**config.mk**
```make
export PLATFORM = ihp-sg13g2
export DESIGN_NAME = if1_fetch_ctrl
export DESIGN_NICKNAME = d
export VERILOG_FILES = /design/src/rtl/if1_fetch_ctrl_pkg.sv /design/src/rtl/if1_fetch_ctrl.sv
export SDC_FILE = /design/constraint.sdc
export NUM_CORES = 1
export LEC_CHECK = 0
export BUFFER_PORTS_ARGS = -buffer_cell sg13g2_buf_1
export CORE_MARGIN = 20
export CORE_UTILIZATION = 56
export CTS_CLUSTER_DIAMETER = 120
export DETAILED_ROUTE_END_ITERATION = 10
export GPL_TIMING_DRIVEN = 0
export PLACE_DENSITY_LB_ADDON = 0.3
export SKIP_LAST_GASP = 1
export SLEW_MARGIN = 10
export SYNTH_ARGS = -nofsm -noshare
export SYNTH_HDL_FRONTEND = slang
export SYNTH_SLANG_ARGS = --single-unit
```
**constraint.sdc**
```tcl
create_clock -name clk -period 3.29 [get_ports clk]
set_clock_uncertainty 0.15 [all_clocks]
set_input_delay 0.329 -clock clk [delete_from_list [all_inputs] [get_ports clk]]
set_output_delay 0.329 -clock clk [all_outputs]
set_load 0.02 [all_outputs]
```
**src/rtl/if1_fetch_ctrl_pkg.sv**
```systemverilog
// ---------------------------------------------------------------------------
// if1_fetch_ctrl_pkg
// Shared definitions for the IF1 fetch controller:
//   WORD      - data/address width
//   PC_RST    - architectural fetch PC after reset
//   fetch_state_t - fetch FSM encoding (REQ/WAIT/HOLD/DROP)
//   pc_next_seq() - sequential next-PC helper (32-bit modulo)
// ---------------------------------------------------------------------------
package if1_fetch_ctrl_pkg;

   localparam int          WORD   = 32;
   localparam logic [31:0] PC_RST = 32'h1C00_0000;

   typedef enum logic [1:0] {
      FETCH_REQ  = 2'd0,   // ready to issue a request for pc
      FETCH_WAIT = 2'd1,   // request outstanding, waiting for the response
      FETCH_HOLD = 2'd2,   // response captured while the pipeline is stalled
      FETCH_DROP = 2'd3    // redirected while a stale response is in flight
   } fetch_state_t;

   // Sequential fetch: the next word. Wraps naturally at 2^32.
   function automatic logic [WORD-1:0] pc_next_seq(input logic [WORD-1:0] pc);
      return pc + WORD'(4);
   endfunction

endpackage

```
**src/rtl/if1_fetch_ctrl.sv**
```systemverilog
// ---------------------------------------------------------------------------
// if1_fetch_ctrl
// Owns the architectural fetch PC, issues one-at-a-time ICache requests and
// offers PC/instruction pairs to the IF1/ID pipeline register. Absorbs ICache
// latency, EX-stage redirects and downstream stalls.
//
// Ports:
//   clk, rst                   - clock, synchronous active-high reset
//   stall_from_DCache/Load     - downstream stalls (same as IF1/ID receives)
//   redirect_valid/target      - EX branch redirect and new fetch PC
//   icache_req_valid/addr      - request to the ICache
//   icache_req_ready           - ICache accepts the request this cycle
//   icache_resp_valid/inst     - returned instruction (one per request)
//   IF1_PC_out/IF1_inst_out    - PC/instruction offered to IF1/ID
//   IF1_bubble_out             - 1 when no valid instruction is offered
// ---------------------------------------------------------------------------
module if1_fetch_ctrl
   import if1_fetch_ctrl_pkg::*;
#(
   parameter logic [31:0] P_PC_RST = PC_RST
) (
   input  logic            clk,
   input  logic            rst,
   input  logic            stall_from_DCache,
   input  logic            stall_from_Load,
   input  logic            redirect_valid,
   input  logic [WORD-1:0] redirect_target,
   output logic            icache_req_valid,
   output logic [WORD-1:0] icache_req_addr,
   input  logic            icache_req_ready,
   input  logic            icache_resp_valid,
   input  logic [WORD-1:0] icache_resp_inst,
   output logic [WORD-1:0] IF1_PC_out,
   output logic [WORD-1:0] IF1_inst_out,
   output logic            IF1_bubble_out
);

   fetch_state_t    r_state,    w_state_nxt;
   logic [WORD-1:0] r_pc,       w_pc_nxt;
   logic [WORD-1:0] r_buf_inst, w_buf_inst_nxt;

   logic            w_stall;
   logic [WORD-1:0] w_target;

   // A redirect masks the load stall: the load that stalled is being flushed.
   // Same rule as the IF1/ID register so both advance in lockstep.
   assign w_stall  = stall_from_DCache | (~redirect_valid & stall_from_Load);
   assign w_target = {redirect_target[WORD-1:2], 2'b00};

   // NOTE: state registers use non-blocking assignments so every flop samples
   // the pre-edge values; reset is synchronous, so it sits inside the clocked branch.
   always_ff @(posedge clk) begin
      if (rst) begin
         r_state    <= FETCH_REQ;
         r_pc       <= P_PC_RST;
         r_buf_inst <= '0;
      end else begin
         r_state    <= w_state_nxt;
         r_pc       <= w_pc_nxt;
         r_buf_inst <= w_buf_inst_nxt;
      end
   end

   // Next-state, next-PC mux (target / pc+4 / pc) and outputs.
   always_comb begin
      // NOTE: every output of this block gets a default first so no path
      // through the case can leave one unassigned and infer a latch.
      w_state_nxt      = r_state;
      w_pc_nxt         = r_pc;
      w_buf_inst_nxt   = r_buf_inst;
      icache_req_valid = 1'b0;
      icache_req_addr  = r_pc;
      IF1_PC_out       = r_pc;
      IF1_inst_out     = '0;
      IF1_bubble_out   = 1'b1;

      unique case (r_state)
         FETCH_REQ: begin
            // Never issue a request with the PC a redirect is replacing.
            icache_req_valid = ~redirect_valid;
            if (redirect_valid) begin
               w_pc_nxt = w_target;
            end else if (icache_req_ready) begin
               w_state_nxt = FETCH_WAIT;
            end
         end

         FETCH_WAIT: begin
            if (redirect_valid) begin
               w_pc_nxt    = w_target;
               // If the response is already here it is dropped now; otherwise
               // it is still in flight and must be swallowed in DROP.
               w_state_nxt = icache_resp_valid ? FETCH_REQ : FETCH_DROP;
            end else if (icache_resp_valid) begin
               IF1_inst_out   = icache_resp_inst;
               IF1_bubble_out = 1'b0;
               if (!w_stall) begin
                  w_pc_nxt    = pc_next_seq(r_pc);
                  w_state_nxt = FETCH_REQ;
               end else begin
                  w_buf_inst_nxt = icache_resp_inst;
                  w_state_nxt    = FETCH_HOLD;
               end
            end
         end

         FETCH_HOLD: begin
            IF1_inst_out   = r_buf_inst;
            IF1_bubble_out = 1'b0;
            if (redirect_valid) begin
               // IF1/ID flushes on the same redirect, so the held word is lost.
               w_pc_nxt    = w_target;
               w_state_nxt = FETCH_REQ;
            end else if (!w_stall) begin
               w_pc_nxt    = pc_next_seq(r_pc);
               w_state_nxt = FETCH_REQ;
            end
         end

         FETCH_DROP: begin
            if (redirect_valid) begin
               w_pc_nxt = w_target;
            end
            if (icache_resp_valid) begin
               w_state_nxt = FETCH_REQ;
            end
         end

         default: begin
            w_state_nxt = FETCH_REQ;
         end
      endcase
   end

endmodule

```
==> summary.txt, run 1 <==
STA
  – Period minus WS final: a little over 2 ns
  – Final Hold Viols: 0
  – Setup TNS Final: 0 ns
  – Final Slew Violations: 0
  – Worst slew margin: 86.0%
  – Final setup violation count: 0
  – Max Fclk: 0.483 GHz
  – RSZ-0062 raised after global routing: no
  – Period utilization: 63.0%
  – Max-fanout violation count: 1
  – Worst hold margin: 0.0239 ns
  – Worst-Margin Slew: 0.350 ns

Critical path
  – Slowest cell on crit path: buf_1
  – Slowest stage delay, CP: ~0.18 ns
  – Delay-heaviest family, CP: buffers and inverters
  – Critical Path End Type: output port
  – Crit path top cell by count: buf_1
  – Critical Path RT: 2.81 ns
  – Crit path kind: flop to output port
  – Worst setup SP type: flop
  – Worst Path Max Fanout: 8
  – Cells along the critical path: buf_4 > buf_1 > and3_2 > buf_2 > buf_1 > buf_1 > a22oi_1 > inv_1 > buf_1
  – Worst path bufs/invs: 7
  – WP data arrival: 1.59 ns

Pwr
  – Clock power frac: 30.6%
  – Cell-internal power: 1.53 mW
  – PwrDens: 193 nW/um^2
  – IR drop worst, VDD: 0.00255 V
  – Switch share: 19.8%
  – P_sw: 0.377 mW
  – Seq pwr share: 58.1%
  – Logic pwr share: 11.3%
  – Lkg Pwr: 247 nW

Clock network
  – CTS tree: done
  – Clock insertion delay at the later pin of the skew report: 0.33 ns
  – CTS Root Buffer Type: buf_4
  – Post-CTS Repair Setup Buffers: 0
  – Worst-path clk slew: 0.03 ns
  – H-tree depth: 4
  – Clock Path Buffers: 2
  – Sink Count: 64
  – Total CTS buffers: 17
  – # resized after CTS: 0
  – CTS Hold Buffers Added: 0

Layout
  – Share of layout cells above drive strength 1: 5.71%
  – # fillers: roughly 660
  – Design Area, Final: slightly below 10000 sq um
  – Register Area: 3140 sq um
  – Final Util: 75.0%
  – Layout area overhead: 30.0%
  – Nets: 914
  – Area of the multi-input gates: 3520 sq um
  – Ant diodes: 0

Status
  – Outcome: finished with violations
  – Failing checks: max-fanout violations

Detailed routing
  – Vias after detailed routing: 4788
  – Metal2 wire length: 10800 um
  – Post-DRT Antenna Nets: 0
  – Drt first pass iters: 5
  – WL Metal4: 1290 um
  – Vias per std cell: 5.69
  – Number of DRC markers in iteration 0: 377
  – Routed WL: 20700 um
  – DR WL/cell: 24.6 um
  – WL Metal3: about 8500 um
  – Drt drc: 0

Floorplanning
  – Initial core utilization: 57.7%
  – # Taps: 0
  – Floorplan row count: 30
  – Die area: 24500 sq um
  – Core Box Area: between 10000 and 15000 sq um
  – IO Pins: around 170
  – Die X: 157 um
  – Chip height: roughly 160 um

Global route
  – First-pass GRT wire length: approximately 32000 um
  – Initial antenna violation count: 0
  – Largest net degree at the start of global routing: 17
  – Gr usage total: 11.5%
  – Total grt overflow: 0
  – Vias in the first global route: 4674

Synth
  – Mapped cell area: 7610 sq um
  – Yosys Warn Count: 1
  – Most frequent cell after synthesis: nand2_1
  – Post-synth top cells: 90 x nand2_1, 64 x dfrbpq_1, 62 x buf_1, 56 x a21oi_1, 42 x inv_1
  – Synth area leader: dfrbpq_1
  – Avg Inst Size Synth: 13.5 sq um
  – Synth Instances: 564
  – Flops & latches, synth: 64
  – Sequential-to-total area share from yosys stat: 41.2%
  – Most area-consuming cells after synthesis: dfrbpq_1 41%, nand2_1 8.6%, a21oi_1 6.7%
  – Top cell type's share of synthesized area: 41.2%
  – Predominant post-synthesis flop cell: dfrbpq_1
  – Count of cell types in the netlist: 35

Placed design
  – GP Congestion: between 0.5 and 0.6
  – Number of port buffers: 161
  – Placed Area: 9490 sq um
  – Dpl hpwl: 17000 um

Hold path
  – Worst hold path class: input port to flop

Run
  – # Max-Cap Violations: 0
power by group through the flow:
stage | logic (mW) | clock network [mW] | registers [mW]
after floorplan | 0.114 | 0 | 1.12
after global placement | 0.198 | 0 | 1.11
after detailed placement | 0.211 | 0 | 1.12
after CTS | 0.213 | 0.591 | 1.11
after global routing | 0.235 | 0.621 | 1.11
final | 0.215 | 0.583 | 1.11
final cells by class:
class	count	share of cell area, %
buffer	82	7.16
clock buffer	17	3.96
inverter	42	2.31
multi-input combinational	374	35.6
sequential	64	31.7
tie	68	4.99
timing repair buffer	194	14.2
sequential cells by signal, summed over array words and instances (netlist names):
signal      cells
r_state         2
IF1_PC_out     30
r_buf_inst     32
final timing paths:
path,startpoint,to,slack (ns),cells after the start
setup / recovery,r_state[0],IF1_inst_out[14],1.22,9
hold / removal,icache_resp_inst[2],r_buf_inst[2],0.02,3
setup reg to reg,r_state[0],IF1_PC_out[13],1.43,10
hold reg to reg,r_buf_inst[2],r_buf_inst[2],0.15,2
worst reg2reg max path, stage by stage (launching register included):
cell	delay, ns
dfrbpq_1	0.17
buf_4	0.09
buf_1	0.14
nand3b_1	0.19
a21o_1	0.16
buf_2	0.10
nand2_1	0.12
buf_2	0.13
buf_1	0.23
o21ai_1	0.09
a221oi_1	0.15
cells in the final DEF, fill, tap and decap left out:
| master | count |
|---|---|
| a21o_1 | 4 |
| a21oi_1 | 56 |
| a221oi_1 | 10 |
| a22oi_1 | 39 |
| and2_1 | 25 |
| and2_2 | 1 |
| and3_1 | 4 |
| and3_2 | 4 |
| and4_1 | 3 |
| buf_1 | 256 |
| buf_2 | 11 |
| buf_4 | 7 |
| buf_8 | 19 |
| dfrbpq_1 | 64 |
| inv_1 | 42 |
| mux2_1 | 3 |
| nand2_1 | 90 |
| nand2_2 | 2 |
| nand2b_1 | 4 |
| nand3_1 | 14 |
| nand3b_1 | 5 |
| nand4_1 | 10 |
| nor2_1 | 27 |
| nor2_2 | 1 |
| nor2b_1 | 3 |
| nor3_1 | 9 |
| nor4_1 | 8 |
| nor4_2 | 3 |
| o21ai_1 | 40 |
| or2_1 | 2 |
| or3_1 | 4 |
| or4_1 | 2 |
| tiehi | 64 |
| tielo | 4 |
| xor2_1 | 1 |
routing by layer:
layer | up-vias | share of wire [%] | GRT usage [%]
Metal4 | 6 | 6.3 | 0.494
Metal5 | - | 0.40 | 0
Metal2 | 2134 | 52 | 30.9
Metal3 | 210 | 41 | 16.5
Metal1 | 2438 | - | -
per-stage QoR:
step,instances,worst slack (ns),power [mW]
3_3_place_gp,791,1.56,1.31
6_report,841,1.22,1.90
3_5_place_dp,824,1.46,1.33
4_1_cts,841,1.21,1.91
5_1_grt,841,1.08,1.97
2_1_floorplan,630,1.77,1.24
cells by family (layout without fill, tap and decap cells):
kind of cell | count (synthesis) | in the layout | share of synthesized area (%)
buffers and inverters | 124 | 335 | 12.3
other | 2 | 68 | 0.191
xor gates and xnor gates | 1 | 1 | 0.191
DFF | 64 | 64 | 41.2
AOI/OAI and AO/OA | 149 | 149 | 19.6
and+or+nand+nor | 221 | 221 | 25.8
muxes | 3 | 3 | 0.716
Note: power is estimated with default switching activity, not from simulation.
==> run 2, diff against run 1 <==
--- a/config.mk
+++ b/config.mk
@@ -7,7 +7,7 @@
 export LEC_CHECK = 0
 export BUFFER_PORTS_ARGS = -buffer_cell sg13g2_buf_1
 export CORE_MARGIN = 20
-export CORE_UTILIZATION = 56
+export CORE_UTILIZATION = 52
 export CTS_CLUSTER_DIAMETER = 120
 export DETAILED_ROUTE_END_ITERATION = 10
 export GPL_TIMING_DRIVEN = 0
==> constraint.sdc (replaced) <==
create_clock -name clk -period 2.1 [get_ports clk]
set_clock_uncertainty 0.15 [all_clocks]
set_input_delay 0.21 -clock clk [delete_from_list [all_inputs] [get_ports clk]]
set_output_delay 0.21 -clock clk [all_outputs]
set_load 0.02 [all_outputs]
==> run 2 against run 1 <==
The run still ends with max-fanout violations unresolved. Wire length is 8.6% higher. Hold slack worse by 0.015 ns. Sequential power is 56% higher. Cell count is 5.7% higher. Worst setup slack worse by 1.1 ns. Critical endpoint is now IF1_inst_out[25]. Critical path depth stayed put. Die area is 5.7% higher. Count of clock-buffer cells in the layout stayed put. Register-to-register slack worse by 1.2 ns.
==> summary.txt, run 2 (same netlist as run 1, synthesis figures left out) <==
Floorplanning
  – Floorplan row count: 31 (+3.3%)
  – Die area: 25900 sq um (+5.7%)
  – Core Box Area: 14100 sq um (+7.2%)
  – Die X: 161 um (+2.8%)
  – Initial core utilization: 53.9% (-3.9 points)
  – IO Pins: 169 (unchanged)
  – Chip height: 161 um (+2.8%)
  – # Taps: 0 (unchanged)

Run
  – # Max-Cap Violations: 0 (unchanged)

STA
  – Worst-Margin Slew: 0.372 ns (+0.0215 ns)
  – Max-fanout violation count: 1 (unchanged)
  – Worst hold margin: 0.00933 ns (-0.0146 ns)
  – Period minus WS final: 1.96 ns
  – Final setup violation count: 0 (unchanged)
  – Final Hold Viols: 0 (unchanged)
  – Final Slew Violations: 0 (unchanged)
  – Worst slew margin: 85.2% (-0.86 points)
  – Period utilization: 93.1%
  – Setup TNS Final: 0 ns (unchanged)
  – RSZ-0062 raised after global routing: no
  – Max Fclk: 0.511 GHz

Critical path
  – Critical Path Start: r_state[0]
  – Critical Path End Type: output port
  – Critical Path RT: 1.74 ns (-1.07 ns)
  – Cells along the critical path: buf_4 > buf_1 > and3_2 > buf_2 > buf_1 > buf_1 > a22oi_1 > inv_1 > buf_1
  – Slowest cell on crit path: buf_1
  – Slowest stage delay, CP: 0.19 ns (about the same)
  – Worst Path Max Fanout: 8 (unchanged)
  – WP data arrival: 1.60 ns (about the same)
  – RR Startpoint: r_state[0]
  – Crit path kind: flop to output port
  – R2R cell count: 10 (unchanged)
  – Worst setup SP type: flop
  – Crit path top cell by count: buf_1

Hold path
  – Worst hold path class: input port to flop
  – Min-delay src: icache_resp_valid
  – WHS Path Cells: 4 (+1)

Clock network
  – Total CTS buffers: 17 (unchanged)
  – Clock Path Buffers: 2 (unchanged)
  – Clock insertion delay at the later pin of the skew report: 0.33 ns (about the same)
  – H-tree depth: 4 (unchanged)
  – CTS tree: done
  – CTS Root Buffer Type: buf_4
  – Post-CTS Repair Setup Buffers: 0 (unchanged)
  – Sink Count: 64 (unchanged)
  – Worst-path clk slew: 0.03 ns (about the same)

Global route
  – Total grt overflow: 0 (unchanged)
  – First-pass GRT wire length: 34600 um (+9.5%)
  – Vias in the first global route: 5005 (+7.1%)
  – Largest net degree at the start of global routing: 17 (unchanged)
  – Initial antenna violation count: 0 (unchanged)
  – Gr usage total: 11.7% (+0.15 points)

Layout
  – Share of layout cells above drive strength 1: 5.51% (-0.20 points)
  – Layout area overhead: 40.3%
  – Nets: 962 (+5.3%)
  – Register name with the most flops: r_buf_inst
  – Commonest cells after routing, fill and taps aside: 255 x buf_1, 90 x nand2_1, 64 x dfrbpq_1, 64 x tiehi, 56 x a21oi_1
  – Ant diodes: 0 (unchanged)
  – Design Area, Final: 10700 sq um (+7.9%)
  – Final Util: 75.6% (+0.54 points)
  – Leading cell type in the layout, fill and taps excluded: buf_1
  – Area of the multi-input gates: 3520 sq um (unchanged)
  – # fillers: 611 (-7.8%)
  – Register Area: 3140 sq um (unchanged)
  – Number of flip-flops in the largest register: 32 (unchanged)

Detailed routing
  – Number of DRC markers in iteration 0: 438 (+16%)
  – WL Metal3: 9250 um (+9.0%)
  – Vias per std cell: 5.82 (+2.1%)
  – Vias after detailed routing: 5170 (+8.0%)
  – Drt drc: 0 (unchanged)
  – WL Metal4: 1680 um (+30%)
  – Top Layer Used: Metal5
  – Drt first pass iters: 5 (unchanged)
  – Routed WL: 22400 um (+8.6%)
  – DR WL/cell: 25.2 um (+2.7%)
  – Post-DRT Antenna Nets: 0 (unchanged)
  – Metal2 wire length: 11400 um (+5.5%)

Placed design
  – Number of port buffers: 161 (unchanged)
  – Placed Area: 9490 sq um (unchanged)
  – Dpl hpwl: 16700 um (-1.3%)
  – GP Congestion: 0.578 (+6.6%)

Status
  – Failing checks: max-fanout violations
  – Outcome: finished with violations

Pwr
  – Total power: 3.05 mW (+60%)
  – PwrDens: 286 nW/um^2 (+48%)
  – Lkg Pwr: 291 nW (+18%)
  – IR drop worst, VDD: 0.00549 V (+120%)
[run 2: critical path, delay by kind of cell, from the launching register on]
family	cells	cell delay, ns
buffers and inverters	7	0.82
flip-flops	1	0.17
AND/OR/NAND/NOR	1	0.16
AO/OA/AOI/OAI	1	0.12
[run 2: metal layers]
metal	vias up	global-route usage, %
Metal2	2323	30.7
Metal3	305	17.0
Metal5	-	0
Metal1	2530	-
Metal4	12	0.631
[run 2: repair_timing]
item | 4_1_cts | 5_1_grt
endpoints found under the setup margin | 0 | 1
endpoints found under the hold margin | 48 | 0
resized for setup | 0 | 1
hold buffers | 48 | 0
[run 2: power by group]
part / internal, mW / switching [mW]
clock network: 0.573 / 0.344
registers: 1.70 / 0.0366
logic: 0.169 / 0.227
total: 2.44 / 0.608
[run 2: per-stage QoR]
stage / setup WS, ns / cells
floorplan: 0.607 / 630
global placement: 0.506 / 791
detailed placement: 0.297 / 824
CTS: 0.160 / 889
global route: 0.0254 / 889
finish: 0.144 / 889
[run 2: final timing paths]
kind	endpoint	slack, ns
setup / recovery	IF1_inst_out[25]	0.14
hold reg to reg	r_buf_inst[5]	0.15
setup reg to reg	IF1_PC_out[13]	0.27
hold / removal	r_state[0]	0.009
[run 2: final cells by class]
cell class	count	area share [%]
Multi-Input combinational cell	374	33.0
Sequential cell	64	29.4
Timing Repair Buffer	242	20.6
Buffer	82	6.63
Tie cell	68	4.63
Clock buffer	17	3.67
Inverter	42	2.14
==> run 3, diff against run 2 <==
==> constraint.sdc (replaced) <==
create_clock -name clk -period 2.1 [get_ports clk]
set_clock_uncertainty 0.15 [all_clocks]
set_input_delay 0.105 -clock clk [delete_from_list [all_inputs] [get_ports clk]]
set_output_delay 0.105 -clock clk [all_outputs]
set_load 0.02 [all_outputs]
==> run 3 against run 2 <==
The flow still finishes with violations (max-fanout violations). Clock power is essentially flat. Critical path depth up 1. First-iteration DRC count is 16% higher. Non-clock buffer count increased by 29. Sequential share of layout area shrank 1.2 points. Sequential power hardly changed.
==> summary.txt, run 3 (same netlist as run 1, synthesis figures left out) <==
Pwr
  – Lkg Pwr: 277 nW (-4.7%)
  – Switch share: 20.0% (+0.060 points)
  – IR drop worst, VDD: 0.0107 V (+94%)
  – Logic pwr share: 13.9% (+0.9 points)
  – Total power: 3.08 mW (+1.2%)
  – Cell-internal power: 2.47 mW (+1.1%)
  – Seq pwr share: 56.3% (-0.6 points)
  – P_sw: 0.617 mW (+1.5%)
  – Clock power frac: 29.8% (-0.3 points)
  – PwrDens: 277 nW/um^2 (-2.9%)

STA
  – Final Hold Viols: 0 (unchanged)
  – Setup TNS Final: 0 ns (unchanged)
  – Worst slew margin: 85.8% (+0.62 points)
  – Period utilization: 96.5% (+3.4 points)
  – Worst-Margin Slew: 0.356 ns (-0.0156 ns)
  – Final Slew Violations: 0 (unchanged)
  – Max-fanout violation count: 1 (unchanged)
  – Max Fclk: 0.493 GHz (-3.5%)
  – RSZ-0062 raised after global routing: no
  – Period minus WS final: 2.03 ns (+0.0709 ns)
  – Final setup violation count: 0 (unchanged)

Detailed routing
  – Vias per std cell: 5.84 (+0.38%)
  – Post-DRT Antenna Nets: 0 (unchanged)
  – Routed WL: 23200 um (+3.2%)
  – Vias after detailed routing: 5359 (+3.7%)
  – Drt first pass iters: 5 (unchanged)
  – Drt drc: 0 (unchanged)
  – DR WL/cell: 25.2 um (about the same)
  – Number of DRC markers in iteration 0: 507 (+16%)

Floorplanning
  – IO Pins: 169 (unchanged)
  – Die X: 161 um (unchanged)
  – Die area: 25900 sq um (unchanged)
  – Floorplan row count: 31 (unchanged)
  – Core Box Area: 14100 sq um (unchanged)
  – Chip height: 161 um (unchanged)
  – # Taps: 0 (unchanged)
  – Initial core utilization: 53.9% (unchanged)

Layout
  – # fillers: 554 (-9.3%)
  – Leading cell type in the layout, fill and taps excluded: buf_1
  – Nets: 991 (+3.0%)
  – Share of layout cells above drive strength 1: 5.45% (-0.065 points)
  – Commonest cells after routing, fill and taps aside: 258 x buf_1, 90 x nand2_1, 74 x dlygate4sd3_1
  – Layout area overhead: 46.2%
  – Register Area: 3140 sq um (unchanged)
  – Area of the multi-input gates: 3530 sq um (+0.15%)
  – Ant diodes: 0 (unchanged)
  – Number of flip-flops in the largest register: 32 (unchanged)
  – Register name with the most flops: r_buf_inst

Clock network
  – Worst-path clk slew: 0.03 ns (about the same)
  – CTS Root Buffer Type: buf_4
  – CTS tree: done
  – Clock insertion delay at the later pin of the skew report: 0.33 ns (about the same)
  – H-tree depth: 4 (unchanged)
  – Sink Count: 64 (unchanged)
  – Total CTS buffers: 17 (unchanged)
  – Clock Path Buffers: 2 (unchanged)

Critical path
  – Worst Path Max Fanout: 8 (unchanged)
  – Slowest stage delay, CP: 0.41 ns (+0.22 ns)
  – Crit path kind: flop to flop
  – WP data arrival: 2.09 ns (+0.49 ns)
  – Critical Path RT: 2.16 ns (+0.42 ns)
  – Worst path bufs/invs: 5 (-2)
  – Worst setup SP type: flop
  – Critical Path End Type: flop
  – Delay-heaviest family, CP: buffers and inverters
  – Cells along the critical path: buf_8 > and4_1 > buf_8 > nand2_2 > buf_2 > or3_1 > buf_2 > or3_1 > a221oi_1 > dlygate4sd3_1
  – Slowest cell on crit path: dlygate4sd3_1

Status
  – Outcome: finished with violations
  – Failing checks: max-fanout violations

Hold path
  – Worst hold path class: input port to flop

Placed design
  – GP Congestion: 0.578 (unchanged)
  – Number of port buffers: 161 (unchanged)
  – Dpl hpwl: 16700 um (unchanged)

Run
  – # Max-Cap Violations: 0 (unchanged)

Global route
  – Vias in the first global route: 5136 (+2.6%)
  – Gr usage total: 11.9% (+0.28 points)
  – Largest net degree at the start of global routing: 17 (unchanged)
  – First-pass GRT wire length: 35400 um (+2.3%)
  – Total grt overflow: 0 (unchanged)
  – Initial antenna violation count: 0 (unchanged)
## run 3: stage by stage
| stage | worst slack (ns) | utilization, % | cells | hold slack [ns] | instance area, sq um |
|---|---|---|---|---|---|
| floorplan | 0.607 | - | 630 | 0.0608 | 8080 |
| global placement | 0.506 | 65.5 | 791 | 0.134 | 9250 |
| detailed placement | 0.297 | 67.2 | 824 | 0.138 | 9490 |
| CTS | 0.0592 | 78.6 | 915 | 0.0193 | 11100 |
| global route | 0.00445 | 78.8 | 918 | 0.0497 | 11100 |
| finish | 0.0731 | 78.8 | 918 | 0.0524 | 11100 |
## run 3: timing repair
action,CTS,global route
hold buffers,74,0
setup buffers,0,3
endpoints found under the setup margin,0,4
resized for setup,0,2
endpoints found under the hold margin,64,0
## run 3: worst register-to-register path, stage by stage (launching register included)
cell and delay, ns:
dfrbpq_1 0.23, buf_8 0.11, and4_1 0.15, buf_8 0.09
nand2_2 0.06, buf_2 0.14, or3_1 0.18, buf_2 0.12
or3_1 0.15, a221oi_1 0.13, dlygate4sd3_1 0.41
## run 3: power by group through the flow
stage,Clock (mW),Combinational (mW),Sequential (mW)
floorplan,0,0.179,1.76
global placement,0,0.311,1.75
detailed placement,0,0.329,1.75
CTS,0.934,0.418,1.73
global route,0.980,0.463,1.74
finish,0.920,0.429,1.74
## run 3: worst paths after layout
kind / cells past startpoint / end / slack (ns) / start
max: 10 / IF1_PC_out[27] / 0.07 / IF1_PC_out[2]
min: 6 / r_state[1] / 0.05 / redirect_valid
max reg2reg: 10 / IF1_PC_out[27] / 0.07 / IF1_PC_out[2]
min reg2reg: 2 / r_buf_inst[11] / 0.15 / r_buf_inst[11]
## run 3: final cells by class
cell class	instances	share of cell area (%)
Buffer	82	6.36
Clock buffer	17	3.52
Inverter	42	2.06
Multi-Input combinational cell	374	31.7
Sequential cell	64	28.2
Tie cell	68	4.44
Timing Repair Buffer	271	23.7
## run 3: metal layers
layer | track usage [%] | routed length (um)
Metal4 | 0.789 | 2310
Metal2 | 31.5 | 11200
Metal5 | 0 | 155
Metal3 | 17.3 | 9450
